[config.mk]
export PLATFORM = asap7
export DESIGN_NAME = alu_seq_hs
export DESIGN_NICKNAME = d
export VERILOG_FILES = /design/src/rtl/alu_seq_hs.sv
export SDC_FILE = /design/constraint.sdc
export NUM_CORES = 1
export LEC_CHECK = 0
export ABC_AREA = 0
export CAP_MARGIN = 20
export CORE_ASPECT_RATIO = 1.4
export CORE_MARGIN = 1
export CORE_UTILIZATION = 45
export CORNER = TC
export DETAILED_ROUTE_END_ITERATION = 8
export DONT_BUFFER_PORTS = 1
export PLACE_DENSITY_LB_ADDON = 0.25
export REMOVE_ABC_BUFFERS = 1
export SYNTH_ARGS = -nofsm -noshare
export SYNTH_HDL_FRONTEND = slang
export SYNTH_SLANG_ARGS = --single-unit
export TNS_END_PERCENT = 30
[constraint.sdc]
# times in ps, capacitances in fF
create_clock -name clk -period 1005 [get_ports clk]
set_input_delay 50.25 -clock clk [delete_from_list [all_inputs] [get_ports clk]]
set_output_delay 50.25 -clock clk [all_outputs]
set_load 10 [all_outputs]
[src/rtl/alu_seq_hs.sv]
// Handshaked sequential ALU: single-cycle arithmetic/logic ops and an iterative
// one-bit-per-cycle shifter, with the result and flags held until consumed.
module alu_seq_hs #(
  parameter int WIDTH   = 8,
  parameter int SHAMT_W = $clog2(WIDTH),
  parameter int CNT_W   = 8
) (
  input  logic               clk,
  input  logic               rst,
  input  logic               in_valid,
  output logic               in_ready,
  input  logic [2:0]         op,
  input  logic [WIDTH-1:0]   a,
  input  logic [WIDTH-1:0]   b,
  input  logic [SHAMT_W-1:0] s_amt,
  output logic               out_valid,
  input  logic               out_ready,
  output logic [WIDTH-1:0]   result,
  output logic               flag_z,
  output logic               flag_n,
  output logic               flag_c,
  output logic               flag_v,
  output logic               busy,
  output logic [CNT_W-1:0]   op_count
);

  localparam logic [2:0] OP_ADD = 3'b000;
  localparam logic [2:0] OP_SUB = 3'b001;
  localparam logic [2:0] OP_AND = 3'b010;
  localparam logic [2:0] OP_OR  = 3'b011;
  localparam logic [2:0] OP_XOR = 3'b100;
  localparam logic [2:0] OP_SLL = 3'b101;
  localparam logic [2:0] OP_SRL = 3'b110;

  typedef enum logic [1:0] {IDLE, SHIFT, DONE} state_t;

  state_t             state_reg;
  logic [2:0]         op_reg;
  logic [SHAMT_W-1:0] cnt_reg;

  logic               is_shift;
  logic               is_arith;
  logic [WIDTH-1:0]   b_eff;
  logic [WIDTH:0]     sum;
  logic [WIDTH-1:0]   alu_res;
  logic               alu_c;
  logic               alu_v;
  logic [WIDTH-1:0]   shift_next;
  logic               shift_out;

  assign in_ready = (state_reg == IDLE) && !rst;
  assign busy     = (state_reg != IDLE);

  // SUB reuses the adder as a + ~b + 1 so carry-out doubles as the no-borrow flag
  always_comb begin
    is_shift = (op == OP_SLL) || (op == OP_SRL) || (op == 3'b111);
    is_arith = (op == OP_ADD) || (op == OP_SUB);
    b_eff    = (op == OP_SUB) ? ~b : b;
    sum      = {1'b0, a} + {1'b0, b_eff} + {{WIDTH{1'b0}}, (op == OP_SUB)};
    case (op)
      OP_ADD, OP_SUB: alu_res = sum[WIDTH-1:0];
      OP_AND:         alu_res = a & b;
      OP_OR:          alu_res = a | b;
      OP_XOR:         alu_res = a ^ b;
      default:        alu_res = a;
    endcase
    alu_c = is_arith && sum[WIDTH];
    alu_v = is_arith && (a[WIDTH-1] == b_eff[WIDTH-1]) && (sum[WIDTH-1] != a[WIDTH-1]);
  end

  // The result register is the shifter's working register while in SHIFT
  always_comb begin
    case (op_reg)
      OP_SLL: begin
        shift_next = {result[WIDTH-2:0], 1'b0};
        shift_out  = result[WIDTH-1];
      end
      OP_SRL: begin
        shift_next = {1'b0, result[WIDTH-1:1]};
        shift_out  = result[0];
      end
      default: begin
        shift_next = {result[WIDTH-1], result[WIDTH-1:1]};
        shift_out  = result[0];
      end
    endcase
  end

  always_ff @(posedge clk or posedge rst) begin
    if (rst) begin
      state_reg <= IDLE;
      op_reg    <= 3'b000;
      cnt_reg   <= '0;
      out_valid <= 1'b0;
      result    <= '0;
      flag_z    <= 1'b0;
      flag_n    <= 1'b0;
      flag_c    <= 1'b0;
      flag_v    <= 1'b0;
      op_count  <= '0;
    end else begin
      case (state_reg)
        IDLE: begin
          if (in_valid) begin
            op_reg <= op;
            if (is_shift) begin
              result <= a;
              flag_z <= (a == '0);
              flag_n <= a[WIDTH-1];
              flag_c <= 1'b0;
              flag_v <= 1'b0;
              cnt_reg <= s_amt;
              if (s_amt == '0) begin
                state_reg <= DONE;
                out_valid <= 1'b1;
              end else begin
                state_reg <= SHIFT;
              end
            end else begin
              result    <= alu_res;
              flag_z    <= (alu_res == '0);
              flag_n    <= alu_res[WIDTH-1];
              flag_c    <= alu_c;
              flag_v    <= alu_v;
              state_reg <= DONE;
              out_valid <= 1'b1;
            end
          end
        end
        SHIFT: begin
          result  <= shift_next;
          flag_c  <= shift_out;
          flag_z  <= (shift_next == '0);
          flag_n  <= shift_next[WIDTH-1];
          cnt_reg <= cnt_reg - SHAMT_W'(1);
          if (cnt_reg == SHAMT_W'(1)) begin
            state_reg <= DONE;
            out_valid <= 1'b1;
          end
        end
        DONE: begin
          if (out_ready) begin
            state_reg <= IDLE;
            out_valid <= 1'b0;
            op_count  <= op_count + CNT_W'(1);
          end
        end
        default: begin
          state_reg <= IDLE;
          out_valid <= 1'b0;
        end
      endcase
    end
  end

endmodule

==> impl_results.md, run 1 <==
- Status: finished clean
- Leak: ~0.029 uW
- All-Layer GR Usage: under 10%
- Vias per inst: a little over 7
- Die area: roughly 140 um2
- Most common cell after layout, fill and taps aside: INVx1
- R2r worst-path depth: 8
- Fin crit share: 45.7%
- Final Hold Vio Count: 0
- Sw Share: slightly above 50%
- Min-Delay Path Depth: 1
- Cell Area, Placed: ~45 um2
- Synth Cell Area: around 43 um2
- Largest family of logic cells by synthesized area: compound AO/OA/AOI/OAI gates
- Clock Power Share: under 10%
- DP Worst Slack: between 400 and 500 ps
- Nets: ~390
- Area Growth Syn to Fin: 5.29%
- Simple-gate share of the synthesized area: 22.0%
- Post-DRT Antenna Nets: 0
- Yosys warns: 1
- Worst-skew pair later-pin latency: about 56 ps
- Max Cap Viol: 0
- Crit path time final: approximately 460 ps
- RSZ-0062 raised after global routing: false
- Vias in the first global route: about 3000
- CTS tree: done
- Part of the power in combinational logic: between 60% and 70%
- Row cnt: 42
- Top Registers: op_count (8), result (8)
- CTS HTree Levels: 1
- WL per Instance: about 2.0 um
- Fmax: 2180 MHz
- Setup TNS Final: 0 ps
- Reg2Reg Setup Slack: approximately 660 ps
- DR vias: 3223
- Setup violations, final: 0
- Worst path max stage delay: 82 ps
- Clk_skew: around 3.5 ps
- Drt pass-1 iters: 3
- Number of synthesized register bits: 28
- P per Cell Area: 5180 nW/um2
- Critical R2R Capture: op_count[7]$_DFFE_PP0P_
- Root Buffer Master: BUFx4
- Core area: just over 90 um2
- Synth cell types: 39
- GP Congestion: between 0.5 and 0.6
- CP max-delay cell: NAND2x1
- Post-DP HPWL: about 700 um
- Crit path arrival time: ~500 ps
- Share of cells above drive strength 1: a little under a third
- CTS resizes: 0
- Layout Utilization: 48.6%
- Worst path cell trace: NOR2x1, NAND2x1, XNOR2x2, OR5x1, OA211x2, OA211x2, OA211x2, AO21x1, OR4x1, OAI21x1
- Pint: roughly 110 uW
- Avg Cell Area, Syn: ~0.12 um2
- DRT iter0 DRCs: 82
- Sequential element share of the synthesized area: 24.7%
- Worst Slack Setup Final: between 500 and 600 ps
- Post-Route WL: just under 900 um
- Hold Path Class: input pin to flop
- Starting density of the core: 46.1%
- Post-CTS setup buffer count: 0
- Synth Instances: approximately 350
- Worst-path fanout max: 19
- Num CTS Buffers: 3
- CP most frequent cell: OA211x2
- CP startpoint kind: input pin
- Hold endpoint: op_reg[0]$_DFFE_PP0P_
- Ant diodes: 0
- Ports: slightly below 50
- Least-Margin Pin Slew: around 240 ps
- Flop pwr share: a little under a third
- Max-slew headroom: 25.2%
- Final Max Slew Viols: 0
- Longest Clk Path Bufs: 2
- Most frequent cells in the layout: 45 x INVx1, 32 x AO21x1, 28 x DFFASRHQNx1, 28 x TIEHIx1, 24 x OA21x2
- CP Class: input pin to flop
- Design Power: roughly 230 uW
- Worst R2R Start: state_reg[1]$_DFFE_PP0P_
- Worst hold path startpoint: op[0]
- Hold Buf Count CTS: 3
- GR Overflow Total: 0
- VDD IR-drop max: 1.36 mV
- Compound-Gate Fraction of Synth Area: roughly a third
- CTS clk-pin slew, worst paths: between 20 and 30 ps
- First-pass GRT wire length: ~1400 um
- CP Data Required Time: around 1000 ps
- Largest net degree at the start of global routing: 29
- Final Cell Area: 45.2 um2
- Die Y-Extent: 13.6 um
- Xor/xnor cell area share of the yosys netlist: under 10%
- P_sw: 121 uW
- Adder-cell area share of the yosys netlist: 1.09%
- CP endpoint kind: flop
- Die W: roughly 10 um
- Port Buffers: 0
- CTS Sinks: 28
- Residual DRC: 0
-- worst max-delay path: cells and delay by family --
family	cells	cell delay (ps)
AO/OA/AOI/OAI	5	169
XOR/XNOR	1	55
AND/OR/NAND/NOR	4	216
-- cell families after synthesis --
| kind of cell | count (synthesis) |
|---|---|
| AOI/OAI and AO/OA | 128 |
| adders and majority gates | 3 |
| and+or+nand+nor | 103 |
| DFF | 28 |
| buffers and inverters | 70 |
| xor gates and xnor gates | 21 |
| other | 1 |
-- cell type report --
class	count	area (um2)
Clock buffer	4	0.481
Timing Repair Buffer	3	0.219
Tap cell	84	2.45
Tie cell	28	1.22
Multi-Input combinational cell	255	28.3
Sequential cell	28	10.6
Inverter	45	1.97
Fill cell	514	47.9
-- power groups by stage --
stage | logic [uW] | clock network [uW] | registers (uW)
2_1_floorplan | 136 | 0 | 69.1
3_3_place_gp | 144 | 0 | 71.6
3_5_place_dp | 145 | 0 | 72.1
4_1_cts | 146 | 18.8 | 70.9
5_1_grt | 151 | 19.6 | 72.2
6_report | 145 | 18.4 | 71.0
-- synthesized netlist by cell type --
master       count  share of area (%)
OR2x2            8                1.6
OA21x2          24                5.7
AO21x1          32                6.5
AOI22x1          7                2.4
BUFx3            1               0.20
AO22x1           3               0.92
AND4x1           3               0.71
AND2x2          20                4.1
OAI22x1          3                1.0
AND5x1           4                1.1
OR5x1            3               0.81
OR4x1            7                1.7
TIEHIx1          1               0.10
XNOR2x2         17                6.3
AND3x1          11                2.2
OA22x2           4                1.4
OAI21x1          9                2.4
AOI21x1         13                3.5
DFFASRHQNx1     28                 25
NAND3x1          1               0.37
FAx1             1               0.48
BUFx6f           3                1.0
AO221x1          5                1.7
OA211x2         15                4.1
OA33x2           1               0.34
AO21x2           1               0.24
OA222x2          3                1.2
XOR2x2           4                1.5
NAND2x1         18                3.7
AOI221x1         2               0.95
AO31x2           2                1.1
NOR2x1          13                2.6
OR3x1           15                3.1
BUFx2           21                3.6
AOI211x1         1               0.41
INVx1           45                4.6
OA31x2           1               0.51
AO32x1           2               0.54
MAJx2            2               0.61
-- routing by layer --
metal	GRT usage [%]	up-vias	routed length, um	share of wire, %
M7	0	-	0	0
M6	0	0	0	0
M5	2.63	0	34	3.8
M4	2.21	20	90	10
M3	17.8	187	471	53
M2	16.1	1773	293	33
M1	-	1243	-	-
-- worst max path at each step --
stage          start                     to  slack, ps
2_1_floorplan  op[1]  result[7]$_DFFE_PP0P_        515
3_3_place_gp   op[1]  result[7]$_DFFE_PP0P_        488
3_5_place_dp   op[1]  result[7]$_DFFE_PP0P_        482
4_1_cts        op[1]  result[7]$_DFFE_PP0P_        548
5_1_grt        op[2]  result[7]$_DFFE_PP0P_        532
6_report       op[2]  result[7]$_DFFE_PP0P_        546
-- through the flow --
stage          hold WS [ps]  cells
2_1_floorplan          55.2    356
3_3_place_gp           58.5    440
3_5_place_dp           59.3    440
4_1_cts              0.0624    447
5_1_grt               0.795    447
6_report               3.96    447
Power figures use the tool's default switching activity.
==> run 2, diff against run 1 <==
--- a/config.mk
+++ b/config.mk
@@ -5,7 +5,7 @@
 export SDC_FILE = /design/constraint.sdc
 export NUM_CORES = 1
 export LEC_CHECK = 0
-export ABC_AREA = 0
+export ABC_AREA = 1
 export CAP_MARGIN = 20
 export CORE_ASPECT_RATIO = 1.4
 export CORE_MARGIN = 1
==> constraint.sdc (replaced) <==
# times in ps, capacitances in fF
create_clock -name clk -period 470 [get_ports clk]
set_input_delay 23.5 -clock clk [delete_from_list [all_inputs] [get_ports clk]]
set_output_delay 23.5 -clock clk [all_outputs]
set_load 10 [all_outputs]
==> impl_results.md, run 2 <==
- Number of synthesized register bits: 28 (unchanged)
- Worst-skew pair later-pin latency: 56 ps (about the same)
- Largest net degree at the start of global routing: 29 (unchanged)
- Ports: 49 (unchanged)
- Number of fill cells in the layout: 527 (+2.5%)
- FFs w/ async S/R, synth: 100% (unchanged)
- Die W: 10.2 um (-0.57%)
- Die area: 137 um2 (-1.2%)
- Root Buffer Master: BUFx4
- CP endpoint kind: flop
- Ant diodes: 0 (unchanged)
- Dpl cells: 473 (+7.5%)
- Die Y-Extent: 13.5 um (-0.60%)
- Min-Delay Path Depth: 3 (+2)
- Most common cell after layout, fill and taps aside: INVx1
- Fin crit share: between 70 and 80%
- Max-slew headroom: 25.7% (+0.47 points)
- GR Overflow Total: 0 (unchanged)
- Synth Cell Area: 42.4 um2 (-1.4%)
- Worst path max stage delay: 81 ps (about the same)
- All-Layer GR Usage: 8.01% (about the same)
- Worst hold path startpoint: op[0]
- Hold Path Class: input pin to flop
- Leak: 0.0294 uW (+1.9%)
- CP max-delay cell: DFFASRHQNx1
- CTS Sinks: 28 (unchanged)
- Vias per inst: 6.40 (-11%)
- Share of cells above drive strength 1: 16.6% (-13 points)
- Nets: 443 (+13%)
- Synth Instances: 375 (+5.9%)
- CP Class: flop to flop
- Least-Margin Pin Slew: 238 ps (-1.50 ps)
- Worst-path fanout max: 12 (-7)
- WL per Instance: 1.75 um (-12%)
- Worst path cell trace: INVx1, NOR2x1, BUFx3, INVx1, OAI21x1, AOI21x1, NAND2x1, NOR2x1, NAND2x1, NOR2x1, NAND3x1, AOI21x1
- GP Congestion: 0.583 (+2.8%)
- RSZ-0062 raised after global routing: false
- First-pass GRT wire length: 1400 um (-2.2%)
- Synth cell types: 32 (-18%)
- Post-DRT Antenna Nets: 0 (unchanged)
- CP startpoint kind: flop
- Max Cap Viol: 0 (unchanged)
- Final Max Slew Viols: 0 (unchanged)
- Final Hold Vio Count: 0 (unchanged)
- Reg2Reg Setup Slack: 118 ps (-540 ps)
- Hold endpoint: op_reg[0]$_DFFE_PP0P_
- Clk_skew: 4.06 ps (+0.576 ps)
- Yosys warns: 1 (unchanged)
- Drt pass-1 iters: 3 (unchanged)
- Longest Clk Path Bufs: 2 (unchanged)
- Core area: 92.5 um2 (-0.66%)
- Most common cell in the netlist: INVx1
- Top Registers: op_count (8), result (8)
- Post-synth top area share: 25.1% (+0.35 points)
- DR vias: 3194 (-0.90%)
- Synth top area cells: DFFASRHQNx1 25%, OAI21x1 9.9%, NOR2x1 9.5%
- Fmax: 2840 MHz
- Post-CTS setup buffer count: 0 (unchanged)
- Vias in the first global route: 3012 (+0.13%)
- P per Cell Area: 11000 nW/um2 (+110%)
- Starting density of the core: 45.8% (-0.34 points)
- Most frequent cells in the layout: 71 x INVx1, 46 x NOR2x1, 37 x AO21x1
- Residual DRC: 0 (unchanged)
- Critical R2R Capture: flag_z$_DFFE_PP0P_
- Ys flop type: DFFASRHQNx1
- Crit path arrival time: 391 ps (-106 ps)
- Port Buffers: 0 (unchanged)
- CTS clk-pin slew, worst paths: 30 ps (+2 ps)
- Row cnt: 42 (unchanged)
- Worst R2R Start: state_reg[1]$_DFFE_PP0P_
- DRT iter0 DRCs: 30 (-63%)
- Post-synth top cells: 71 x INVx1, 46 x NOR2x1, 37 x AO21x1
- CP most frequent cell: NOR2x1
- CTS resizes: 0 (unchanged)
- CTS HTree Levels: 1 (unchanged)
- Post-DP HPWL: 726 um (+3.7%)
- Setup violations, final: 0 (unchanged)
- CTS tree: done
- Avg Cell Area, Syn: 0.113 um2 (-6.9%)
- CP Data Required Time: 509 ps (-534 ps)
- Num CTS Buffers: 3 (unchanged)
- Setup TNS Final: 0 ps (unchanged)
- Synth area leader: DFFASRHQNx1
- Status: finished clean
- Post-Route WL: 874 um (-1.8%)
- Non-filler cells, final: 499 (+12%)
- R2r worst-path depth: 12 (+4)
- Sequential element share of the synthesized area: 25.1% (+0.35 points)
- Crit path time final: about 350 ps
- Area Growth Syn to Fin: 10.5%
- VDD IR-drop max: 2.80 mV (+110%)
[run 2: cell count changes after synthesis, moves of 12 or more]
cell     change
NOR2x1      +33
OAI21x1     +27
OA211x2     -14
NAND2x1     +14
OA21x2      -14
INVx1       +26
AOI21x1     +14
AND2x2      -12
XNOR2x2     -15
[run 2: metrics by stage]
| step | instance area [um2] | hold WS [ps] | util [%] | setup WS (ps) | total power, uW |
|---|---|---|---|---|---|
| 5_1_grt | 46.8 | 2.17 | 50.6 | 101 | 534 |
| 3_5_place_dp | 44.8 | 32.5 | 48.5 | 117 | 475 |
| 2_1_floorplan | 42.1 | 31.4 | - | 102 | 446 |
| 4_1_cts | 46.8 | 2.18 | 50.6 | 117 | 518 |
| 3_3_place_gp | 44.8 | 31.9 | 48.5 | 127 | 474 |
| 6_report | 46.8 | 4.46 | 50.6 | 118 | 516 |
[run 2: worst max-delay path by stage]
stage / from / to / depth (start not counted)
2_1_floorplan: op[1] / flag_z$_DFFE_PP0P_ / 14
3_3_place_gp: state_reg[1]$_DFFE_PP0P_ / flag_z$_DFFE_PP0P_ / 12
3_5_place_dp: state_reg[1]$_DFFE_PP0P_ / flag_z$_DFFE_PP0P_ / 12
4_1_cts: state_reg[1]$_DFFE_PP0P_ / flag_z$_DFFE_PP0P_ / 12
5_1_grt: state_reg[1]$_DFFE_PP0P_ / flag_z$_DFFE_PP0P_ / 12
6_report: state_reg[1]$_DFFE_PP0P_ / flag_z$_DFFE_PP0P_ / 12
[run 2: layout make-up]
type,instances,area [um2],area share (%)
clock buffers,3,0.306,0.654
clock inverters,1,0.0729,0.156
inverters,72,3.16,6.76
multi-input cells,258,27.1,57.9
flip-flops and latches,28,10.6,22.7
well taps,84,2.45,5.23
tie cells,28,1.22,2.62
repair buffers,25,1.87,3.99
[run 2: logic make-up after synthesis]
family,Yosys count,synth area share (%)
compound gates,125,32.4
xor+xnor,12,4.54
fa+ha+maj,1,0.482
buf+inv,88,10.8
flops,28,25.1
other cells,1,0.103
simple gates,120,26.6
[run 2: worst max-delay path: cells and delay by family, from the launching register on]
kind / cells / cell delay, ps
AOI/OAI and AO/OA: 3 / 61
buffers and inverters: 3 / 113
DFF: 1 / 81
and+or+nand+nor: 6 / 78
[run 2: routing by layer]
metal | track usage [%] | part of all wire [%] | wire length [um] | vias up
M7 | 0 | 0 | 0 | -
M6 | 0 | 0 | 0 | 0
M5 | 2.72 | 4.0 | 35 | 0
M4 | 1.58 | 8.2 | 72 | 28
M3 | 19.1 | 56 | 487 | 160
M2 | 15.0 | 32 | 278 | 1745
M1 | - | - | - | 1261
[run 2: report_power, final]
group	total [uW]	switching (uW)	internal (uW)
Combinational	342	229	112
Clock	33.9	21.3	12.6
Sequential	141	28.0	113
[run 2: timing repair]
item / CTS / global route
hold buffers: 22 / 0
hold endpoints to repair: 14 / 0
setup endpoints to repair: 0 / 0
==> run 3, diff against run 2 <==
==> constraint.sdc (replaced) <==
# times in ps, capacitances in fF
create_clock -name clk -period 350 [get_ports clk]
set_input_delay 17.5 -clock clk [delete_from_list [all_inputs] [get_ports clk]]
set_output_delay 17.5 -clock clk [all_outputs]
set_load 10 [all_outputs]
==> impl_results.md, run 3 (synthesis results as in run 2) <==
- Status: finished clean
- Die W: 10.2 um (unchanged)
- CTS HTree Levels: 1 (unchanged)
- Fin crit share: 90.1% (+15 points)
- CTS resizes: 0 (unchanged)
- P per Cell Area: 15200 nW/um2 (+38%)
- Worst path max stage delay: 77 ps (-4 ps)
- Core area: 92.5 um2 (unchanged)
- Hold Path Class: input pin to async pin
- CP Class: flop to flop
- Multi-input gate area: 27.1 um2 (unchanged)
- Vias in the first global route: 3134 (+4.1%)
- Fmax: 3170 MHz (+12%)
- R2r worst-path depth: 8 (-4)
- Crit path arrival time: 355 ps (-36 ps)
- Nets: 456 (+2.9%)
- Share of cells above drive strength 1: 19.2% (+2.5 points)
- Number of fill cells in the layout: 551 (+4.6%)
- Clk_skew: 3.10 ps (-0.964 ps)
- Pint: 349 uW (+47%)
- CTS Sinks: 28 (unchanged)
- Max-slew headroom: 24.8% (-0.90 points)
- WL per Instance: 1.73 um (-1.2%)
- Hold Buf Count CTS: 27 (+23%)
- M3 routed WL: 486 um (-0.21%)
- Vias per inst: 6.30 (-1.5%)
- Worst-skew pair later-pin latency: 55 ps (about the same)
- Reg2Reg Setup Slack: 35 ps (-83 ps)
- Max Cap Viol: 0 (unchanged)
- Leak: 0.0308 uW (+4.7%)
- CP startpoint kind: flop
- DR vias: 3227 (+1.0%)
- Flop pwr share: 25.7% (-1.6 points)
- Least-Margin Pin Slew: 241 ps (+2.87 ps)
- Port Buffers: 0 (unchanged)
- CP Data Required Time: 390 ps (-119 ps)
- Clock Power Share: 7.3% (+0.7 points)
- P_sw: 379 uW (+36%)
- Final Cell Area: 48.0 um2 (+2.5%)
- CTS tree: done
- Drt pass-1 iters: 3 (unchanged)
- Worst R2R Start: op_reg[2]$_DFFE_PP0P_
- Sw Share: 52.0% (-2.0 points)
- Die Y-Extent: 13.5 um (unchanged)
- GR Overflow Total: 0 (unchanged)
- Row cnt: 42 (unchanged)
- Final Hold Vio Count: 0 (unchanged)
- Num CTS Buffers: 3 (unchanged)
- Ports: 49 (unchanged)
- Routed M4 length: 72 um (unchanged)
- Critical R2R Capture: flag_z$_DFFE_PP0P_
- Register area: 10.6 um2 (unchanged)
- CTS clk-pin slew, worst paths: 28 ps (about the same)
- First-pass GRT wire length: 1460 um (+4.4%)
- Detailed-routing wirelength on M2: 283 um (+1.8%)
- Dpl cells: 481 (+1.7%)
- Design Power: 728 uW (+41%)
- Crit path time final: 315 ps (-37.0 ps)
- Post-DRT Antenna Nets: 0 (unchanged)
- RSZ-0062 raised after global routing: false
- Starting density of the core: 45.8% (unchanged)
- CP max-delay cell: AND3x1
- VDD IR-drop max: 3.72 mV (+33%)
- Post-CTS setup buffer count: 0 (unchanged)
- Top Registers: op_count (8), result (8)
- Die area: 137 um2 (unchanged)
- Non-filler cells, final: 512 (+2.6%)
- Setup violations, final: 0 (unchanged)
- All-Layer GR Usage: 8.27% (+0.26 points)
- Top Metal Used: M5
- GP Congestion: 0.575 (-1.3%)
- Longest Clk Path Bufs: 2 (unchanged)
- Cell Area, Placed: 45.5 um2 (+1.6%)
- Residual DRC: 0 (unchanged)
- Largest net degree at the start of global routing: 29 (unchanged)
- DRT iter0 DRCs: 47 (+57%)
- Post-DP HPWL: 740 um (+1.9%)
- Root Buffer Master: BUFx4
- Layout Utilization: 51.9% (+1.3 points)
- Area Growth Syn to Fin: 13.3%
- Most common cell after layout, fill and taps aside: INVx1
- CP endpoint kind: flop
- Most frequent cells in the layout: 71 x INVx1, 46 x NOR2x1, 37 x AO21x1
- Ant diodes: 0 (unchanged)
- Final Max Slew Viols: 0 (unchanged)
- Fin Hold WS: 0.378 ps (-4.08 ps)
- Post-Route WL: 886 um (+1.4%)
- Worst-path fanout max: 15 (+3)
- Worst path cell trace: INVx1, AND3x1, NOR2x1, AO21x1, NOR2x1, AND3x1, AOI21x1, AOI21x1
- Part of the power in combinational logic: 67.0% (+0.8 points)
[run 3: routing by layer]
metal | vias to the layer above | global-route usage (%)
M7 | - | 0
M6 | 0 | 0
M5 | 0 | 2.97
M3 | 162 | 19.3
M1 | 1287 | -
M4 | 34 | 1.88
M2 | 1744 | 15.5
[run 3: critical path: cells and delay by family (launching register included)]
family | cells | cell delay [ps]
AOI/OAI and AO/OA | 3 | 60
buffers and inverters | 1 | 18
DFF | 1 | 69
and+or+nand+nor | 4 | 151
[run 3: power by group through the flow]
| stage | clock network (uW) | logic (uW) | registers [uW] |
|---|---|---|---|
| after floorplan | 0 | 411 | 187 |
| after CTS | 54.6 | 490 | 187 |
| after global routing | 56.4 | 508 | 189 |
| after global placement | 0 | 468 | 190 |
| after detailed placement | 0 | 470 | 190 |
| final | 53.1 | 488 | 187 |
[run 3: area by class of cell]
| type | count | share of cell area [%] |
|---|---|---|
| clock buffer | 4 | 1.00 |
| sequential | 28 | 22.1 |
| tap | 84 | 5.10 |
| inverter | 72 | 6.59 |
| multi-input combinational | 258 | 56.5 |
| timing repair buffer | 38 | 6.11 |
| tie | 28 | 2.55 |
[run 3: how the worst max path moves through the flow]
stage / from / endpoint / cells after the start
after CTS: op_reg[2]$_DFFE_PP0P_ / flag_z$_DFFE_PP0P_ / 8
after global placement: op[0] / flag_z$_DFFE_PP0P_ / 15
after floorplan: op[1] / flag_z$_DFFE_PP0P_ / 14
final: op_reg[2]$_DFFE_PP0P_ / flag_z$_DFFE_PP0P_ / 8
after detailed placement: op[0] / flag_z$_DFFE_PP0P_ / 14
after global routing: op_reg[2]$_DFFE_PP0P_ / flag_z$_DFFE_PP0P_ / 8
[run 3: per-stage QoR]
stage	TNS, ps	setup WS (ps)
4_1_cts	0	37.2
6_report	0	34.6
2_1_floorplan	-11.8	-11.8
3_3_place_gp	0	28.6
5_1_grt	0	25.6
3_5_place_dp	0	23.5
